`config.mk`:
```
export PLATFORM = asap7
export DESIGN_NAME = img_lut_bank_ctrl
export DESIGN_NICKNAME = d
export VERILOG_FILES = /design/src/rtl/img_lut_pkg.sv /design/src/rtl/img_lut_bank_ctrl.sv
export SDC_FILE = /design/constraint.sdc
export NUM_CORES = 1
export LEC_CHECK = 0
export ABC_AREA = 1
export BUFFER_PORTS_ARGS = -buffer_cell BUFx4_ASAP7_75t_R
export CORE_ASPECT_RATIO = 1.25
export CORE_UTILIZATION = 54
export CORNER = BC
export CTS_BUF_LIST = BUFx8_ASAP7_75t_R
export DETAILED_ROUTE_END_ITERATION = 6
export GPL_TIMING_DRIVEN = 0
export PLACE_DENSITY = 0.88
export SYNTH_ARGS = -nofsm -noshare
export SYNTH_HDL_FRONTEND = slang
export SYNTH_SLANG_ARGS = --single-unit
export TNS_END_PERCENT = 10
```
`constraint.sdc`:
```
# times in ps, capacitances in fF
create_clock -name clk_i -period 230 [get_ports clk_i]
set_clock_uncertainty 20 [all_clocks]
set_input_delay 11.5 -clock clk_i [delete_from_list [all_inputs] [get_ports clk_i]]
set_output_delay 11.5 -clock clk_i [all_outputs]
set_load 5 [all_outputs]
```
`src/rtl/img_lut_pkg.sv`:
```
// Shared types and sizing for the double-banked image LUT controller.
package img_lut_pkg;

    localparam int PX_WIDTH_DEF = 10;
    localparam int NUM_BANKS    = 2;
    localparam int LUT_DEPTH    = 2 ** PX_WIDTH_DEF;

    typedef enum logic [1:0] {
        ST_INIT    = 2'd0,
        ST_IDLE    = 2'd1,
        ST_PENDING = 2'd2
    } lut_state_t;

    function automatic int lut_depth(input int px_width);
        return 2 ** px_width;
    endfunction

endpackage

```
`src/rtl/img_lut_bank_ctrl.sv`:
```
// Ping-pong LUT bank controller: host writes the shadow bank, swaps land on SOF beats.
// Define IMG_LUT_INIT_RAMP_EN to identity-fill both banks after reset.
module img_lut_bank_ctrl
    import img_lut_pkg::*;
#(
    parameter int PX_WIDTH = PX_WIDTH_DEF
) (
    input  logic                clk_i,
    input  logic                rst_i,
    input  logic                wr_valid_i,
    output logic                wr_ready_o,
    input  logic [PX_WIDTH-1:0] wr_addr_i,
    input  logic [PX_WIDTH-1:0] wr_data_i,
    input  logic                swap_req_i,
    input  logic                sof_valid_i,
    input  logic                sof_ready_i,
    input  logic                sof_user_i,
    output logic                ram_we_o,
    output logic [PX_WIDTH:0]   ram_addr_o,
    output logic [PX_WIDTH-1:0] ram_wdata_o,
    output logic                bank_sel_o,
    output logic                swap_pending_o,
    output logic                swap_done_o,
    output logic [15:0]         swap_cnt_o
);

    localparam int AW = PX_WIDTH + 1;

    lut_state_t          state_q, state_d;
    logic                active_q;
    logic                wr_pend_q;
    logic [AW-1:0]       wr_addr_q;
    logic [PX_WIDTH-1:0] wr_data_q;
    logic                swap_done_q;
    logic [15:0]         swap_cnt_q;
    logic                sof_beat, swap_fire, wr_fire;
    logic                fill_we, latched;
    logic [AW-1:0]       fill_addr;

`ifdef IMG_LUT_INIT_RAMP_EN
    localparam lut_state_t RST_STATE = ST_INIT;
    logic [AW-1:0] cnt_q;
    logic          latch_q, latch_d, fill_last;

    assign fill_we   = (state_q == ST_INIT);
    assign fill_addr = cnt_q;
    assign fill_last = fill_we && (cnt_q == AW'(NUM_BANKS * lut_depth(PX_WIDTH) - 1));
    assign latched   = latch_q;
`else
    localparam lut_state_t RST_STATE = ST_IDLE;

    assign fill_we   = 1'b0;
    assign fill_addr = '0;
    assign latched   = 1'b0;
`endif

    assign sof_beat = sof_valid_i && sof_ready_i && sof_user_i;
    assign wr_fire  = wr_valid_i && wr_ready_o;

    always_comb begin
        state_d   = state_q;
        swap_fire = 1'b0;
`ifdef IMG_LUT_INIT_RAMP_EN
        latch_d   = latch_q;
`endif
        unique case (state_q)
            // A SOF coincident with the request belongs to the old frame.
            ST_IDLE:    if (swap_req_i) state_d = ST_PENDING;
            ST_PENDING: begin
                if (sof_beat) begin
                    swap_fire = 1'b1;
                    state_d   = ST_IDLE;
                end
            end
`ifdef IMG_LUT_INIT_RAMP_EN
            ST_INIT: begin
                if (swap_req_i) latch_d = 1'b1;
                if (fill_last) begin
                    state_d = latch_d ? ST_PENDING : ST_IDLE;
                    latch_d = 1'b0;
                end
            end
`endif
            default:    state_d = RST_STATE;
        endcase
    end

    always_ff @(posedge clk_i) begin
        if (rst_i) begin
            state_q     <= RST_STATE;
            active_q    <= 1'b0;
            wr_pend_q   <= 1'b0;
            wr_addr_q   <= '0;
            wr_data_q   <= '0;
            swap_done_q <= 1'b0;
            swap_cnt_q  <= '0;
        end else begin
            state_q     <= state_d;
            wr_pend_q   <= wr_fire;
            swap_done_q <= swap_fire;
            // Bank captured before any same-cycle swap takes effect.
            if (wr_fire) begin
                wr_addr_q <= {~active_q, wr_addr_i};
                wr_data_q <= wr_data_i;
            end
            if (swap_fire) begin
                active_q   <= ~active_q;
                swap_cnt_q <= swap_cnt_q + 16'd1;
            end
        end
    end

`ifdef IMG_LUT_INIT_RAMP_EN
    always_ff @(posedge clk_i) begin
        if (rst_i) begin
            cnt_q   <= '0;
            latch_q <= 1'b0;
        end else begin
            latch_q <= latch_d;
            if (fill_we) cnt_q <= cnt_q + AW'(1);
        end
    end
`endif

    // All control outputs are held quiet while reset is asserted.
    assign wr_ready_o     = !rst_i && (state_q != ST_INIT);
    assign ram_we_o       = !rst_i && (fill_we || wr_pend_q);
    assign ram_addr_o     = fill_we ? fill_addr : wr_addr_q;
    assign ram_wdata_o    = fill_we ? fill_addr[PX_WIDTH-1:0] : wr_data_q;
    assign bank_sel_o     = !rst_i && (swap_fire ? ~active_q : active_q);
    assign swap_pending_o = !rst_i && ((state_q == ST_PENDING) || latched);
    assign swap_done_o    = !rst_i && swap_done_q;
    assign swap_cnt_o     = swap_cnt_q;

endmodule

```
==> impl_results.md <==
- Total clock buffers created by CTS: 5
- Status: complete, no violations
- Synth top area share: about two fifths
- Lkg Pwr: about 27 nW
- Global-route wire length before repair: between 1000 and 1500 microns
- Pwr dens: 15050 nW/um^2
- Largest net degree at the start of global routing: 13
- Worst Tran Pin Value: between 50 and 60 ps
- RSZ-0062 raised after global routing: no
- Hold path cells: 4
- Placer Congestion: just over 0.5
- Fraction of layout cells with a size suffix above 1: a little under half
- Initial core utilization: a little under three fifths
- Min Tclk post-route: 218.0 ps
- Sequential fraction of the synthesis area: between 40% and 50%
- Starting DRC count in detailed routing: 15
- Synth top area cells: DFFHQNx1, OAI21x1, AOI21x1, NOR2x1, NAND2x1
- Clk buf depth: 2
- Critical Path AT: around 190 ps
- Mapped Area: around 31 sq um
- Avg Cell Area, Syn: between 0.1 and 0.15 sq um
- Main combinational cell family by area after synthesis: simple AND/OR/NAND/NOR gates
- Simple logic cell fraction of the synthesized area: about a quarter
- Port Buffers: between 60 and 70
- Vias in the first global route: around 2500
- Die area: 90.91 sq um
- CTS H-tree lvls: 2
- Die height: 10.41 microns
- Crit-path max cell delay: around 43 ps
- Startpoint Class: register
- Antenna Nets Post-Route: 0
- # fillers: approximately 220
- Crit path kind: register to output pin
- Final nets: 415
- Hold WC Path Type: primary input to register
- Area growth, synth to finish: 49.36%
- Final Power: a little under 0.7 mW
- Adder-cell area share of the yosys netlist: 0%
- CORE AREA: ~54 sq um
- CTS Sinks: 42
- # rows: 30
- Worst Setup End Kind: output pin
- Vias per std cell: 5.589
- HPWL after DPL: around 430 microns
- Compound-Gate Fraction of Synth Area: 23.75%
- ANT cells: 0
- Overall Global Routing Usage: 9.813%
- Worst reg2reg path depth: 8
- Critical Path Fanout Max: 4
- Worst-skew pair later-pin latency: ~36 ps
- Max-slew violation count: 0
- Wire per inst: between 1.5 and 2 microns
- Largest area contributor in the synthesized netlist: DFFHQNx1
- FF+latch count, synth: 42
- Via Count: 2504
- Xor/xnor share of the synthesized area: 0%
- Root buf cell: BUFx8
- First-pass DRT Iterations: 3
- Cell Count, Final, Fillers Out: ~450
- Final WL: roughly 690 microns
- DRC violations left: 0
- TNS Setup: 0 ps
- Fmax: 4.587 GHz
- Synth cell types: 24
- CP max-delay cell: DFFHQNx1
- IR drop worst, VDD: approximately 5.7 mV
- CP Cell Sequence: INVx1 -> NOR2x1 -> INVx2 -> NOR2x2 -> OA21x2 -> OA21x2 -> BUFx4
- Cell mode on critical path: OA21x2
- Yosys warning count: 1
- Placed insts: approximately 370
- Max cap viols: 0
- IO Pins: 69
- Endpoints failing hold: 0
- Mapped Cells: around 240
- Die X: around 8.7 microns
- Synth Net Count: about 270
- CTS tree: done
- Clock-pin slew on the worst setup and hold paths: 12 ps
- Gr ovfl total: 0
- Data required, critical path: between 150 and 200 ps
- Final setup violation count: 0
- Rel. slew slack: 84.12%
- Period utilisation layout: a little over nine tenths
-- area by class of cell --
class	instances	area, sq um	area share [%]
well taps	60	1.750	3.831
plain buffers	9	0.9914	2.171
multi-input cells	141	15.10	33.08
inverters	49	2.231	4.885
clock inverters	1	0.07290	0.1596
flip-flops and latches	42	12.25	26.82
clock buffers	6	1.050	2.299
repair buffers	140	12.22	26.76
-- cells by family (layout without fill, tap and decap cells) --
logic type / Yosys count / count (layout)
AND/OR/NAND/NOR: 78 / 78
AO/OA/AOI/OAI: 63 / 63
buffers and inverters: 58 / 205
flip-flops: 42 / 42
-- cell usage in the layout (no fill, tap or decap), types with 2 or more instances in the layout --
cell	n
BUFx4	67
BUFx8	6
INVx1	45
NAND2x2	3
NAND3x1	5
OA21x2	6
AND3x1	6
AO21x1	2
AOI21x1	25
AND2x2	8
BUFx5	2
BUFx6f	3
NAND2x1	23
NOR3x1	3
BUFx2	71
BUFx3	6
OAI21x1	29
NOR2x1	26
INVx2	3
DFFHQNx1	42
-- path summary, 6_finish.rpt --
path	to	from	slack (ps)
worst max-delay path	bank_sel_o	state_q[0]$_SDFFE_PP1P_	12
worst min-delay path	swap_cnt_o[3]$_SDFFE_PP0P_	sof_user_i	2
worst max register to register	swap_cnt_o[10]$_SDFFE_PP0P_	state_q[0]$_SDFFE_PP1P_	42
worst min register to register	wr_data_q[5]$_SDFFE_PP0P_	wr_data_q[5]$_SDFFE_PP0P_	16
-- metal layers --
layer	up-vias	wire (microns)	GRT usage, %	part of all wire, %
M1	1036	-	-	-
M3	132	368	21.61	54
M4	38	55	3.559	8.0
M6	0	0	0	0
M5	0	32	3.194	4.7
M7	-	0	0	0
M2	1298	229	19.12	33
-- registers in the layout, summed over array words and instances, names as in the netlist --
name,flops
wr_pend_q,1
swap_done_q,1
wr_addr_q,11
active_q,1
wr_data_q,10
swap_cnt_o,16
state_q,2
-- power breakdown --
| group | switching [mW] | internal [mW] |
|---|---|---|
| clock | 0.0944 | 0.120 |
| combinational | 0.0832 | 0.0799 |
| sequential | 0.0120 | 0.298 |
-- worst max-delay path, delay by kind of cell (launching register included) --
kind            cells  cell delay [ps]
buf+inv             3               47
flops               1               43
compound gates      2               33
simple gates        2               26
-- Yosys cell counts --
cell type / count
AND2x2: 8
AND3x1: 6
AO21x1: 2
AOI211x1: 1
AOI21x1: 25
BUFx2: 2
BUFx3: 2
BUFx5: 2
BUFx6f: 3
DFFHQNx1: 42
INVx1: 45
INVx2: 3
INVx4: 1
NAND2x1: 23
NAND2x2: 3
NAND3x1: 5
NOR2x1: 26
NOR2x2: 1
NOR3x1: 3
NOR3x2: 1
OA21x2: 6
OAI21x1: 29
OR2x2: 1
OR3x1: 1
-- per-stage QoR --
step | setup WS (ps) | hold WS [ps] | area [sq um] | utilization [%]
final | 11.97 | 2.106 | 45.66 | 84.19
after global routing | 3.217 | 2.510 | 45.66 | 84.19
after CTS | 8.676 | 1.821 | 45.49 | 83.87
after detailed placement | 32.59 | 2.523 | 39.16 | 72.20
after global placement | 32.85 | 2.415 | 39.16 | 72.20
after floorplan | 51.51 | -5.937 | 30.57 | -
-- repair_timing --
| item | in CTS | in global routing |
|---|---|---|
| resized for setup | 0 | 0 |
| hold buffers | 69 | 0 |
| setup buffers | 2 | 2 |
| endpoints found under the hold margin | 33 | 0 |
| setup endpoints to repair | 1 | 1 |
(Power assumes the default switching activity.)
